**config.mk**
```make
export PLATFORM = ihp-sg13g2
export DESIGN_NAME = rob_retire
export DESIGN_NICKNAME = d
export VERILOG_FILES = /design/src/rtl/rob_retire.sv
export SDC_FILE = /design/constraint.sdc
export NUM_CORES = 1
export LEC_CHECK = 0
export BUFFER_PORTS_ARGS = -buffer_cell sg13g2_buf_2
export CAP_MARGIN = 20
export CORE_MARGIN = 20
export CORE_UTILIZATION = 65
export DETAILED_ROUTE_END_ITERATION = 10
export GPL_TIMING_DRIVEN = 0
export PLACE_DENSITY = 0.95
export SETUP_SLACK_MARGIN = 0.15
export SKIP_LAST_GASP = 1
export SYNTH_ARGS = -nofsm -noshare
export SYNTH_HDL_FRONTEND = slang
export SYNTH_SLANG_ARGS = --single-unit
export TNS_END_PERCENT = 100
```
**constraint.sdc**
```tcl
create_clock -name clk -period 3.9 [get_ports clk]
set_input_delay 0.39 -clock clk [delete_from_list [all_inputs] [get_ports clk]]
set_output_delay 0.39 -clock clk [all_outputs]
set_load 0.01 [all_outputs]
```
**src/rtl/rob_retire.sv**
```systemverilog
// rob_retire: in-order reorder buffer between rename and the free pool.
// Entries are allocated at the tail, marked done by tag, and retired in order
// from the head. Each retirement returns old_preg to the rename free pool.
// Optional feature: define ROB_DUAL_RETIRE_EN to retire two entries per edge.
// With it defined, the retire1_* port carries the younger entry.
module rob_retire #(
    parameter int unsigned DEPTH  = 16,
    parameter int unsigned IDX_W  = 4,
    parameter int unsigned PREG_W = 6,
    parameter int unsigned AREG_W = 5
) (
    input  logic              clk,
    input  logic              rst,
    input  logic              alloc_valid,
    output logic              alloc_ready,
    input  logic              alloc_has_dest,
    input  logic [AREG_W-1:0] alloc_areg,
    input  logic [PREG_W-1:0] alloc_preg,
    input  logic [PREG_W-1:0] alloc_old_preg,
    output logic [IDX_W-1:0]  alloc_idx,
    input  logic              complete_valid,
    input  logic [IDX_W-1:0]  complete_idx,
    output logic              retire_valid,
    output logic              retire_has_dest,
    output logic [AREG_W-1:0] retire_areg,
    output logic [PREG_W-1:0] retire_preg,
    output logic [PREG_W-1:0] retire_old_preg,
`ifdef ROB_DUAL_RETIRE_EN
    output logic              retire1_valid,
    output logic              retire1_has_dest,
    output logic [AREG_W-1:0] retire1_areg,
    output logic [PREG_W-1:0] retire1_preg,
    output logic [PREG_W-1:0] retire1_old_preg,
`endif
    output logic [IDX_W:0]    count,
    output logic              empty,
    output logic              full
);

    localparam int unsigned PTR_W = IDX_W + 1;

    // Pointers carry an extra wrap bit so that full and empty can be told apart.
    logic [PTR_W-1:0]  head_q, head_d;
    logic [PTR_W-1:0]  tail_q, tail_d;

    logic [DEPTH-1:0]  valid_q;
    logic [DEPTH-1:0]  done_q;
    logic [DEPTH-1:0]  has_dest_q;
    logic [AREG_W-1:0] areg_q     [DEPTH];
    logic [PREG_W-1:0] preg_q     [DEPTH];
    logic [PREG_W-1:0] old_preg_q [DEPTH];

    logic [IDX_W-1:0]  head_idx;
    logic [IDX_W-1:0]  tail_idx;
    logic              alloc_fire;
    logic              ret0;

    assign head_idx    = head_q[IDX_W-1:0];
    assign tail_idx    = tail_q[IDX_W-1:0];
    assign empty       = (head_q == tail_q);
    assign full        = (head_q[IDX_W] != tail_q[IDX_W]) && (head_idx == tail_idx);
    assign count       = tail_q - head_q;
    assign alloc_ready = !full;
    assign alloc_idx   = tail_idx;
    assign alloc_fire  = alloc_valid && !full;
    assign ret0        = valid_q[head_idx] && done_q[head_idx];

`ifdef ROB_DUAL_RETIRE_EN
    logic [IDX_W-1:0]  head1_idx;
    logic              ret1;

    assign head1_idx = head_idx + IDX_W'(1);
    // The younger entry only retires alongside the head entry.
    assign ret1      = ret0 && valid_q[head1_idx] && done_q[head1_idx];
    assign head_d    = head_q + PTR_W'(ret0) + PTR_W'(ret1);
`else
    assign head_d    = head_q + PTR_W'(ret0);
`endif
    assign tail_d    = tail_q + PTR_W'(alloc_fire);

    // Entry status: completion by tag, clear on retire, fresh state on allocate.
    always_ff @(posedge clk) begin
        if (rst) begin
            valid_q <= '0;
            done_q  <= '0;
        end else begin
            if (complete_valid && valid_q[complete_idx]) begin
                done_q[complete_idx] <= 1'b1;
            end
            if (ret0) begin
                valid_q[head_idx] <= 1'b0;
            end
`ifdef ROB_DUAL_RETIRE_EN
            if (ret1) begin
                valid_q[head1_idx] <= 1'b0;
            end
`endif
            // The tail slot is never valid while allocation is allowed.
            if (alloc_fire) begin
                valid_q[tail_idx] <= 1'b1;
                done_q[tail_idx]  <= 1'b0;
            end
        end
    end

    // Payload capture; contents are qualified by valid_q, so no reset is needed.
    always_ff @(posedge clk) begin
        if (alloc_fire) begin
            has_dest_q[tail_idx] <= alloc_has_dest;
            areg_q[tail_idx]     <= alloc_areg;
            preg_q[tail_idx]     <= alloc_preg;
            old_preg_q[tail_idx] <= alloc_old_preg;
        end
    end

    // Pointer advance and registered retire port(s); fields read 0 on idle cycles.
    always_ff @(posedge clk) begin
        if (rst) begin
            head_q           <= '0;
            tail_q           <= '0;
            retire_valid     <= 1'b0;
            retire_has_dest  <= 1'b0;
            retire_areg      <= '0;
            retire_preg      <= '0;
            retire_old_preg  <= '0;
`ifdef ROB_DUAL_RETIRE_EN
            retire1_valid    <= 1'b0;
            retire1_has_dest <= 1'b0;
            retire1_areg     <= '0;
            retire1_preg     <= '0;
            retire1_old_preg <= '0;
`endif
        end else begin
            head_q           <= head_d;
            tail_q           <= tail_d;
            retire_valid     <= ret0;
            retire_has_dest  <= ret0 && has_dest_q[head_idx];
            retire_areg      <= ret0 ? areg_q[head_idx]     : '0;
            retire_preg      <= ret0 ? preg_q[head_idx]     : '0;
            retire_old_preg  <= ret0 ? old_preg_q[head_idx] : '0;
`ifdef ROB_DUAL_RETIRE_EN
            retire1_valid    <= ret1;
            retire1_has_dest <= ret1 && has_dest_q[head1_idx];
            retire1_areg     <= ret1 ? areg_q[head1_idx]     : '0;
            retire1_preg     <= ret1 ? preg_q[head1_idx]     : '0;
            retire1_old_preg <= ret1 ? old_preg_q[head1_idx] : '0;
`endif
        end
    end

endmodule

```
==> flow_metrics.tcl, run 1 <==
set metrics [dict create \
    outcome "completed" \
    drc 0 \
    post_cts_resized 0 \
    register_area_um2 17100 \
    synth-seq-cells 349 \
    critPathKind "flop to flop" \
    timing.setup.tns_ns 0 \
    core_um2 45800 \
    nets 1764 \
    most-common-layout-cells "dfrbpq_1, tiehi, mux2_1" \
    combPwrFrac_pct 5.7 \
    dpl.hpwl_um 48700 \
    wl_per_cell_um 38.8 \
    layout_setup_ws_ns 1.13 \
    fillers 1484 \
    fp.dieH_um 257 \
    grt_use_total_pct 13.4 \
    hp-class "flop to flop" \
    numPortBuffers 35 \
    drt_iter0_markers 950 \
    grt_pass1_wl_um 98700 \
    diodes 0 \
    synth_area_um2 30500 \
    cts_tree "built" \
    max_freq_ghz 0.361 \
    htreeDepth 3 \
    ir_drop_uv 4580 \
    totalWireLength_um 67500 \
    grt_max_degree 9 \
    die_x_um 257 \
    wl_metal3_um 27800 \
    synthCells 1204 \
    yosys_warnings 1 \
    drv_fanout 0 \
    die_area_um2 65900 \
    maxSlewViolCount 0 \
    clk_latency_ns 0.32 \
    period_minus_slack_ns 2.77 \
    clk_pin_slew_worst_paths_ns 0.03 \
    pwr-share-seq_pct 60.4 \
    post-cts-setup-buffers 0 \
    min_period_over_period_pct 71.1 \
    wl_metal2_um 34600 \
    critPathLaunchType "flop" \
    slew_headroom_pct 72.2 \
    p_total_mw 8.91 \
    hold_buffers 0 \
    core.rowCount 56 \
    ios 57 \
    syn_avg_cell_area_um2 25.4 \
    internal-power_mw 7.51 \
    routabilityCongestion 0.501 \
    drt.antenna.violating_nets 0 \
    ys_seq_area_share_pct 56.0 \
    dp_slack_ns 1.25 \
    cts_buffers 53 \
    grt-ovfl-total 0 \
    power_frac_clock_pct 33.9 \
    multi_input_area_um2 11600 \
    ctsLongestPathBuffers 3 \
    ctsRootBufferMaster "buf_8" \
    dr_wl_metal4_um 4880 \
    hold_viol 0 \
    powerDensity_nw_per_um2 244 \
    n_tap_cell 0 \
    finalSetupViolCount 0 \
    vias_per_cell 6.69 \
    antenna_found_initial 0 \
    p_leak_nw 893 \
    routed-via-count 11600 \
    yosys.cell_types.count 34 \
    start_util_pct 66.6 \
    skew_ns 0.00816 \
    drtPass1Iterations 5 \
    rsz0062_at_grt "false" \
    critPathCaptureType "flop" \
    cp.required_ns 4.09 \
    syn_to_final_growth_pct 19.5 \
    netSwitchingPower_mw 1.40 \
    arrival_ns 2.97 \
    cp_max_fo 8 \
    first_global_vias 12000 \
    tightest_slew_ns 0.697 \
    sw_frac_of_total_pct 15.7 \
    drive_above_1_share_pct 8.79 \
    yosys_most_used_dff "dfrbpq_1" \
    clkSinkCount 349 \
    maxCapViolations 0 \
]
-- power by group through the flow --
stage / clock [mW] / combinational [mW] / sequential [mW]
2_1_floorplan: 0 / 0.389 / 5.36
3_3_place_gp: 0 / 0.443 / 5.39
3_5_place_dp: 0 / 0.478 / 5.41
4_1_cts: 3.00 / 0.489 / 5.37
5_1_grt: 3.13 / 0.543 / 5.39
6_report: 3.02 / 0.506 / 5.38
-- through the flow --
stage / cell area [µm²] / util (%) / hold WS [ns] / cells
finish: 36500 / 79.6 / 0.298 / 1741
global route: 36500 / 79.6 / 0.316 / 1741
CTS: 36500 / 79.6 / 0.303 / 1741
detailed placement: 34100 / 74.3 / 0.297 / 1683
global placement: 33400 / 72.8 / 0.291 / 1587
floorplan: 33100 / - / 0.265 / 1552
-- worst max-delay path, stage by stage (launching register included) --
cell and delay [ns]:
dfrbpq_1 0.21, buf_16 0.09, buf_1 0.18, xnor2_1 0.15, nand4_1 0.09, buf_4 0.12
nor2_2 0.07, inv_4 0.06, buf_16 0.08, buf_1 0.14, and4_2 0.24, buf_16 0.09
buf_1 0.34, buf_16 0.17, buf_1 0.35, mux2_1 0.26
-- synthesized netlist by cell type (13+ instances only) --
| cell | instances | share of area (%) |
|---|---|---|
| dfrbpq_1 | 349 | 56 |
| mux2_1 | 325 | 19 |
| buf_1 | 75 | 1.8 |
| mux4_1 | 73 | 9.1 |
| nand2_1 | 54 | 1.3 |
| o21ai_1 | 47 | 1.4 |
| a21oi_1 | 38 | 1.1 |
| nand3_1 | 30 | 0.89 |
| buf_8 | 26 | 2.0 |
| nor2_1 | 25 | 0.59 |
| nand4_1 | 17 | 0.61 |
| and2_1 | 15 | 0.45 |
| buf_2 | 15 | 0.45 |
| nor2b_1 | 15 | 0.45 |
| nor3_1 | 13 | 0.39 |
-- cells by family (layout without fill, tap and decap cells) --
| group | count (synthesis) | in the layout | synth area share, % |
|---|---|---|---|
| xor gates and xnor gates | 14 | 14 | 0.666 |
| AOI/OAI and AO/OA | 98 | 98 | 3.07 |
| buffers and inverters | 141 | 330 | 5.82 |
| DFF | 349 | 349 | 56.0 |
| muxes | 398 | 398 | 28.4 |
| and+or+nand+nor | 203 | 203 | 5.99 |
| other | 1 | 349 | 0.0238 |
-- registers in the layout, summed over array words and instances (netlist names), 5 cells and up --
register / cells
retire_areg: 5
done_q: 16
areg_q: 80
head_q: 5
old_preg_q: 96
retire_old_preg: 6
has_dest_q: 16
retire_preg: 6
tail_q: 5
preg_q: 96
valid_q: 16
-- final cells by class --
| class | count | share of cell area (%) |
|---|---|---|
| multi-input combinational | 713 | 31.9 |
| sequential | 349 | 46.9 |
| clock buffer | 58 | 6.61 |
| timing repair buffer | 131 | 2.78 |
| buffer | 130 | 4.69 |
| tie | 349 | 6.94 |
| inverter | 11 | 0.179 |
-- worst paths after layout --
| path | cells past startpoint | start | slack (ns) | endpoint |
|---|---|---|---|---|
| max | 15 | head_q[2]$_SDFF_PP0_ | 1.13 | old_preg_q[2][1]$_DFFE_PP_ |
| min | 2 | done_q[15]$_SDFF_PP0_ | 0.30 | done_q[15]$_SDFF_PP0_ |
| max reg2reg | 15 | head_q[2]$_SDFF_PP0_ | 1.13 | old_preg_q[2][1]$_DFFE_PP_ |
| min reg2reg | 2 | done_q[15]$_SDFF_PP0_ | 0.30 | done_q[15]$_SDFF_PP0_ |
-- metal layers --
metal,track usage (%),vias to the layer above,share of wire (%)
Metal5,0.0631,-,0.35
Metal4,1.08,25,7.2
Metal3,19.7,607,41
Metal2,34.4,5570,51
Metal1,-,5446,-
(Power assumes the default switching activity.)
==> inputs of run 2 (changes only) <==
- CORE_UTILIZATION: 65 -> 55
- PLACE_DENSITY: 0.95 -> 0.87
- clock period: 3.9 -> 2.5 ns (I/O delays scaled with it)
==> flow_metrics.tcl, run 2 (synthesized netlist as in run 1, its figures left out) <==
set metrics [dict create \
    start_util_pct 56.3 \
    dr_wl_metal4_um 2510 \
    drv_fanout 0 \
    r2r_end "preg_q[2][2]$_DFFE_PP_" \
    pwr-share-seq_pct 60.5 \
    grt_util_metal4_pct 0.383 \
    combPwrFrac_pct 5.6 \
    finalSetupViolCount 0 \
    critPathLaunchType "flop" \
    die_area_um2 76000 \
    fp.dieH_um 276 \
    min_from "rst" \
    fillers 2298 \
    ctsLongestPathBuffers 3 \
    die_x_um 276 \
    clk_pin_slew_worst_paths_ns 0.03 \
    clkSinkCount 349 \
    core_um2 54200 \
    max_freq_ghz 0.446 \
    hold_viol 0 \
    wl_per_cell_um 36.5 \
    tightest_slew_ns 0.641 \
    min_delay_path_depth 3 \
    hp-class "input port to flop" \
    htreeDepth 3 \
    internal-power_mw 11.7 \
    critPathKind "flop to flop" \
    routabilityCongestion 0.507 \
    period_minus_slack_ns 2.24 \
    first_global_vias 11700 \
    dp.cells 1683 \
    vias_per_cell 6.29 \
    p_total_mw 13.8 \
    core.rowCount 61 \
    arrival_ns 2.44 \
    n_tap_cell 0 \
    skew_ns 0.0102 \
    power_frac_clock_pct 33.9 \
    drc 0 \
    diodes 0 \
    ff2ff_setup_slack_ns 0.26 \
    cts_buffers 53 \
    r2r_start "tail_q[1]$_SDFF_PP0_" \
    routed-via-count 11000 \
    grt-ovfl-total 0 \
    dpl.hpwl_um 48400 \
    grt_use_metal2_pct 26.6 \
    cp_max_fo 8 \
    top_usage_layer "Metal2" \
    clk_latency_ns 0.33 \
    grt_pass1_wl_um 93500 \
    grt_max_degree 9 \
    ios 57 \
    netSwitchingPower_mw 2.13 \
    min_delay_worst_endpoint "done_q[15]$_SDFF_PP0_" \
    p_leak_nw 1380 \
    maxCapViolations 0 \
    numPortBuffers 35 \
    drive_above_1_share_pct 9.70 \
    nets 1765 \
    most-common-layout-cells "dfrbpq_1, tiehi, mux2_1" \
    grt_use_total_pct 10.8 \
    ctsRootBufferMaster "buf_8" \
    r2r_cells 14 \
    ir_drop_uv 5100 \
    min_period_over_period_pct 89.8 \
    cts_tree "built" \
    largestRegisters "old_preg_q x96, preg_q x96, areg_q x80" \
    wl_metal3_um 28100 \
    metal3_usage_pct 17.3 \
    powerDensity_nw_per_um2 379 \
    drt.antenna.violating_nets 0 \
    wl_metal2_um 33000 \
    syn_to_final_growth_pct 19.7 \
    rsz0062_at_grt "false" \
    maxSlewViolCount 0 \
    antenna_found_initial 0 \
    slew_headroom_pct 74.5 \
    final-instance-count-excl-fill 1742 \
    drtPass1Iterations 4 \
    critPathCaptureType "flop" \
    cp.required_ns 2.70 \
    sw_frac_of_total_pct 15.4 \
    totalWireLength_um 63600 \
    outcome "completed" \
    drt_iter0_markers 675 \
]
run 2: worst max path at each step:
stage,startpoint,end,depth (start not counted)
CTS,head_q[2]$_SDFF_PP0_,preg_q[6][1]$_DFFE_PP_,15
detailed placement,head_q[2]$_SDFF_PP0_,old_preg_q[14][3]$_DFFE_PP_,15
global route,tail_q[1]$_SDFF_PP0_,preg_q[2][2]$_DFFE_PP_,14
finish,tail_q[1]$_SDFF_PP0_,preg_q[2][2]$_DFFE_PP_,14
global placement,head_q[3]$_SDFF_PP0_,count[4],8
floorplan,head_q[2]$_SDFF_PP0_,areg_q[14][4]$_DFFE_PP_,11
run 2: power groups by stage:
stage | Combinational, mW | Clock, mW | Sequential [mW]
after floorplan | 0.606 | 0 | 8.36
after global placement | 0.693 | 0 | 8.41
after detailed placement | 0.745 | 0 | 8.43
after CTS | 0.756 | 4.69 | 8.37
after global routing | 0.836 | 4.87 | 8.41
final | 0.774 | 4.69 | 8.38
run 2: what timing repair did:
action	CTS	global route
endpoints found under the setup margin	72	190
setup buffers	0	1
resized for setup	11	9
hold buffers	0	0
pin swaps	0	1
run 2: final cells by class:
cell class / count / area [µm²] / area share, %
multi-input combinational: 713 / 11600 / 31.9
inverter: 11 / 65.3 / 0.179
timing repair buffer: 132 / 1070 / 2.93
tie: 349 / 2530 / 6.93
buffer: 130 / 1710 / 4.69
clock buffer: 58 / 2410 / 6.60
sequential: 349 / 17100 / 46.8
run 2: per-stage QoR:
stage | hold WS (ns) | utilization, % | cell area (µm²) | setup TNS, ns | setup slack [ns]
3_3_place_gp | 0.283 | 61.5 | 33400 | 0 | 0.559
6_report | 0.174 | 67.4 | 36500 | 0 | 0.256
4_1_cts | 0.130 | 67.3 | 36500 | 0 | 0.158
5_1_grt | 0.137 | 67.4 | 36500 | 0 | 0.161
3_5_place_dp | 0.289 | 62.8 | 34100 | -0.145 | -0.0228
2_1_floorplan | 0.265 | - | 33100 | 0 | 1.07
run 2: routing by layer:
metal | share of wire, % | up-vias
Metal1 | - | 5439
Metal2 | 52 | 5171
Metal3 | 44 | 344
Metal4 | 3.9 | 5
Metal5 | 0.088 | -
run 2: critical path, cell delays in order, from the launching register on:
cell and delay, ns:
dfrbpq_1 0.20, buf_8 0.09, buf_1 0.16, xnor2_1 0.13, nand4_1 0.07, buf_4 0.11
nor2_2 0.07, inv_4 0.06, buf_16 0.07, and4_2 0.20, buf_16 0.09, buf_2 0.21
buf_16 0.14, buf_1 0.28, mux2_1 0.24
==> inputs of run 3 (changes only) <==
- ABC_AREA: unset -> 1
==> flow_metrics.tcl, run 3 <==
set metrics [dict create \
    fin_hold_ws_ns 0.137 \
    multi_input_area_um2 9840 \
    crit_family "buffers and inverters" \
    register_area_um2 17100 \
    core.rowCount 59 \
    cp_num_buf_inv 9 \
    hold_buffers 0 \
    p_leak_nw 1210 \
    n_tap_cell 0 \
    ctsRootBufferMaster "buf_8" \
    cp.required_ns 2.66 \
    ir_drop_uv 20300 \
    ys_seq_area_share_pct 59.5 \
    slowest_delay_ns 0.26 \
    synth_area_um2 28700 \
    hold_viol 0 \
    clk_latency_ns 0.33 \
    yosys.cell_types.count 27 \
    grt_use_total_pct 13.9 \
    most-common-layout-cells "nand2_1, dfrbpq_1, tiehi" \
    dp.cells 2224 \
    final-instance-count-excl-fill 2287 \
    syn_to_final_growth_pct 22.8 \
    arrival_ns 2.46 \
    critPathKind "flop to flop" \
    grt-ovfl-total 0 \
    drtPass1Iterations 6 \
    routed-via-count 15400 \
    ctsLongestPathBuffers 3 \
    synth_common_cells "nand2_1, dfrbpq_1, o21ai_1" \
    drc 0 \
    ios 57 \
    cts_tree "built" \
    first_global_vias 14300 \
    skew_ns 0.0154 \
    hp-class "input port to flop" \
    crit_chain "buf_8, inv_4, buf_2, nor2_2, buf_4, buf_4, buf_1, buf_1, buf_1, buf_1, a22oi_1, nand2_1, a22oi_1, a21oi_1" \
    slew_headroom_pct 85.1 \
    grt_max_degree 9 \
    outcome "completed" \
    routabilityCongestion 0.525 \
    antenna_found_initial 1 \
    period_minus_slack_ns 2.30 \
    synth-seq-cells 349 \
    die_x_um 269 \
    yosys_most_used_dff "dfrbpq_1" \
    finalSetupViolCount 0 \
    fillers 2209 \
    die_area_um2 72100 \
    clk_pin_slew_worst_paths_ns 0.03 \
    largestRegisters "old_preg_q x96, preg_q x96, areg_q x80" \
    utilization_pct 69.4 \
    maxSlewViolCount 0 \
    yosysTopAreaCell "dfrbpq_1" \
    max_freq_ghz 0.435 \
    drv_fanout 0 \
    ff2ff_setup_slack_ns 0.20 \
    powerDensity_nw_per_um2 386 \
    yosys.area.top_type_share_pct 59.5 \
    totalWireLength_um 78400 \
    start_util_pct 56.5 \
    dpl.hpwl_um 58300 \
    min_period_over_period_pct 92.0 \
    syn_avg_cell_area_um2 17.1 \
    critPathCaptureType "flop" \
    critPathLaunchType "flop" \
    fp.dieH_um 269 \
    nets 2310 \
    grt_pass1_wl_um 114000 \
    htreeDepth 3 \
    numPortBuffers 55 \
    p_total_mw 13.6 \
    rsz0062_at_grt "false" \
    drive_above_1_share_pct 9.79 \
    drt_iter0_markers 1652 \
    core_um2 50800 \
    cpMaxStageDelayCell "buf_1" \
    tightest_slew_ns 0.374 \
    vias_per_cell 6.74 \
    clkSinkCount 349 \
    synth.most_common_cell "nand2_1" \
    cts_buffers 53 \
    layout_commonest_cell "nand2_1" \
    synthCells 1683 \
    drt.antenna.violating_nets 0 \
    synthTopCellsByArea "dfrbpq_1, nand2_1, o21ai_1, a22oi_1, a21oi_1" \
    cp_max_fo 8 \
    yosys_warnings 1 \
    diodes 0 \
    maxCapViolations 0 \
    wl_per_cell_um 34.3 \
    critPathMostFrequentCell "buf_1" \
]
==> run 3: cell count changes after synthesis, moves of 16 or more <==
cell	change
a21oi_1	+28
a22oi_1	+183
buf_4	+18
inv_1	+33
mux2_1	-325
mux4_1	-73
nand2_1	+396
nand3_1	-16
nor2_1	+50
o21ai_1	+248
==> run 3: repair_timing <==
action | CTS | global route
resized for setup | 12 | 15
pin swaps | 1 | 2
endpoints found under the setup margin | 23 | 133
setup buffers | 1 | 4
==> run 3: cell families (layout without fill, tap and decap cells) <==
group | count (synthesis) | count (layout) | synth area share (%)
AND/OR/NAND/NOR | 581 | 581 | 15.3
buffers and inverters | 196 | 452 | 6.34
AO/OA/AOI/OAI | 548 | 548 | 18.5
other | 1 | 349 | 0.0253
XOR/XNOR | 8 | 8 | 0.404
flip-flops | 349 | 349 | 59.5
==> run 3: cell type report <==
type / instances / share of cell area (%)
tie: 349 / 7.18
clock buffer: 58 / 6.84
multi-input combinational: 1137 / 27.9
buffer: 150 / 4.43
sequential: 349 / 48.4
timing repair buffer: 198 / 4.47
inverter: 46 / 0.745
==> run 3: worst paths after layout <==
kind | start | to | cells after the start
setup / recovery | head_q[0]$_SDFF_PP0_ | retire_preg[5]$_SDFF_PP0_ | 14
hold / removal | alloc_valid | tail_q[0]$_SDFF_PP0_ | 3
setup reg to reg | head_q[0]$_SDFF_PP0_ | retire_preg[5]$_SDFF_PP0_ | 14
hold reg to reg | done_q[5]$_SDFF_PP0_ | done_q[5]$_SDFF_PP0_ | 2
==> run 3: report_power, final <==
part	switching, mW	internal, mW
logic	0.431	0.216
registers	0.143	8.09
clock network	1.67	3.07
total	2.25	11.4
==> run 3: metrics by stage <==
| stage | setup TNS, ns | setup WS (ns) | area [µm²] |
|---|---|---|---|
| finish | 0 | 0.200 | 35300 |
| global route | 0 | 0.143 | 35300 |
| CTS | 0 | 0.166 | 35200 |
| detailed placement | -0.613 | -0.122 | 32800 |
| global placement | 0 | 0.621 | 31800 |
| floorplan | 0 | 1.15 | 31300 |
==> run 3: metal layers <==
metal   GRT usage (%)  wire length, µm  vias to the layer above
Metal1              -                -                     6917
Metal4           3.35            12100                       61
Metal5         0.0474              481                        -
Metal2           34.5            34800                     7062
Metal3           19.6            31000                     1378
==> run 3: tightest hold or removal path, delay by kind of cell <==
kind,cells,cell delay [ns]
AOI/OAI and AO/OA,1,0.08
buffers and inverters,1,0.06
and+or+nand+nor,1,0.04
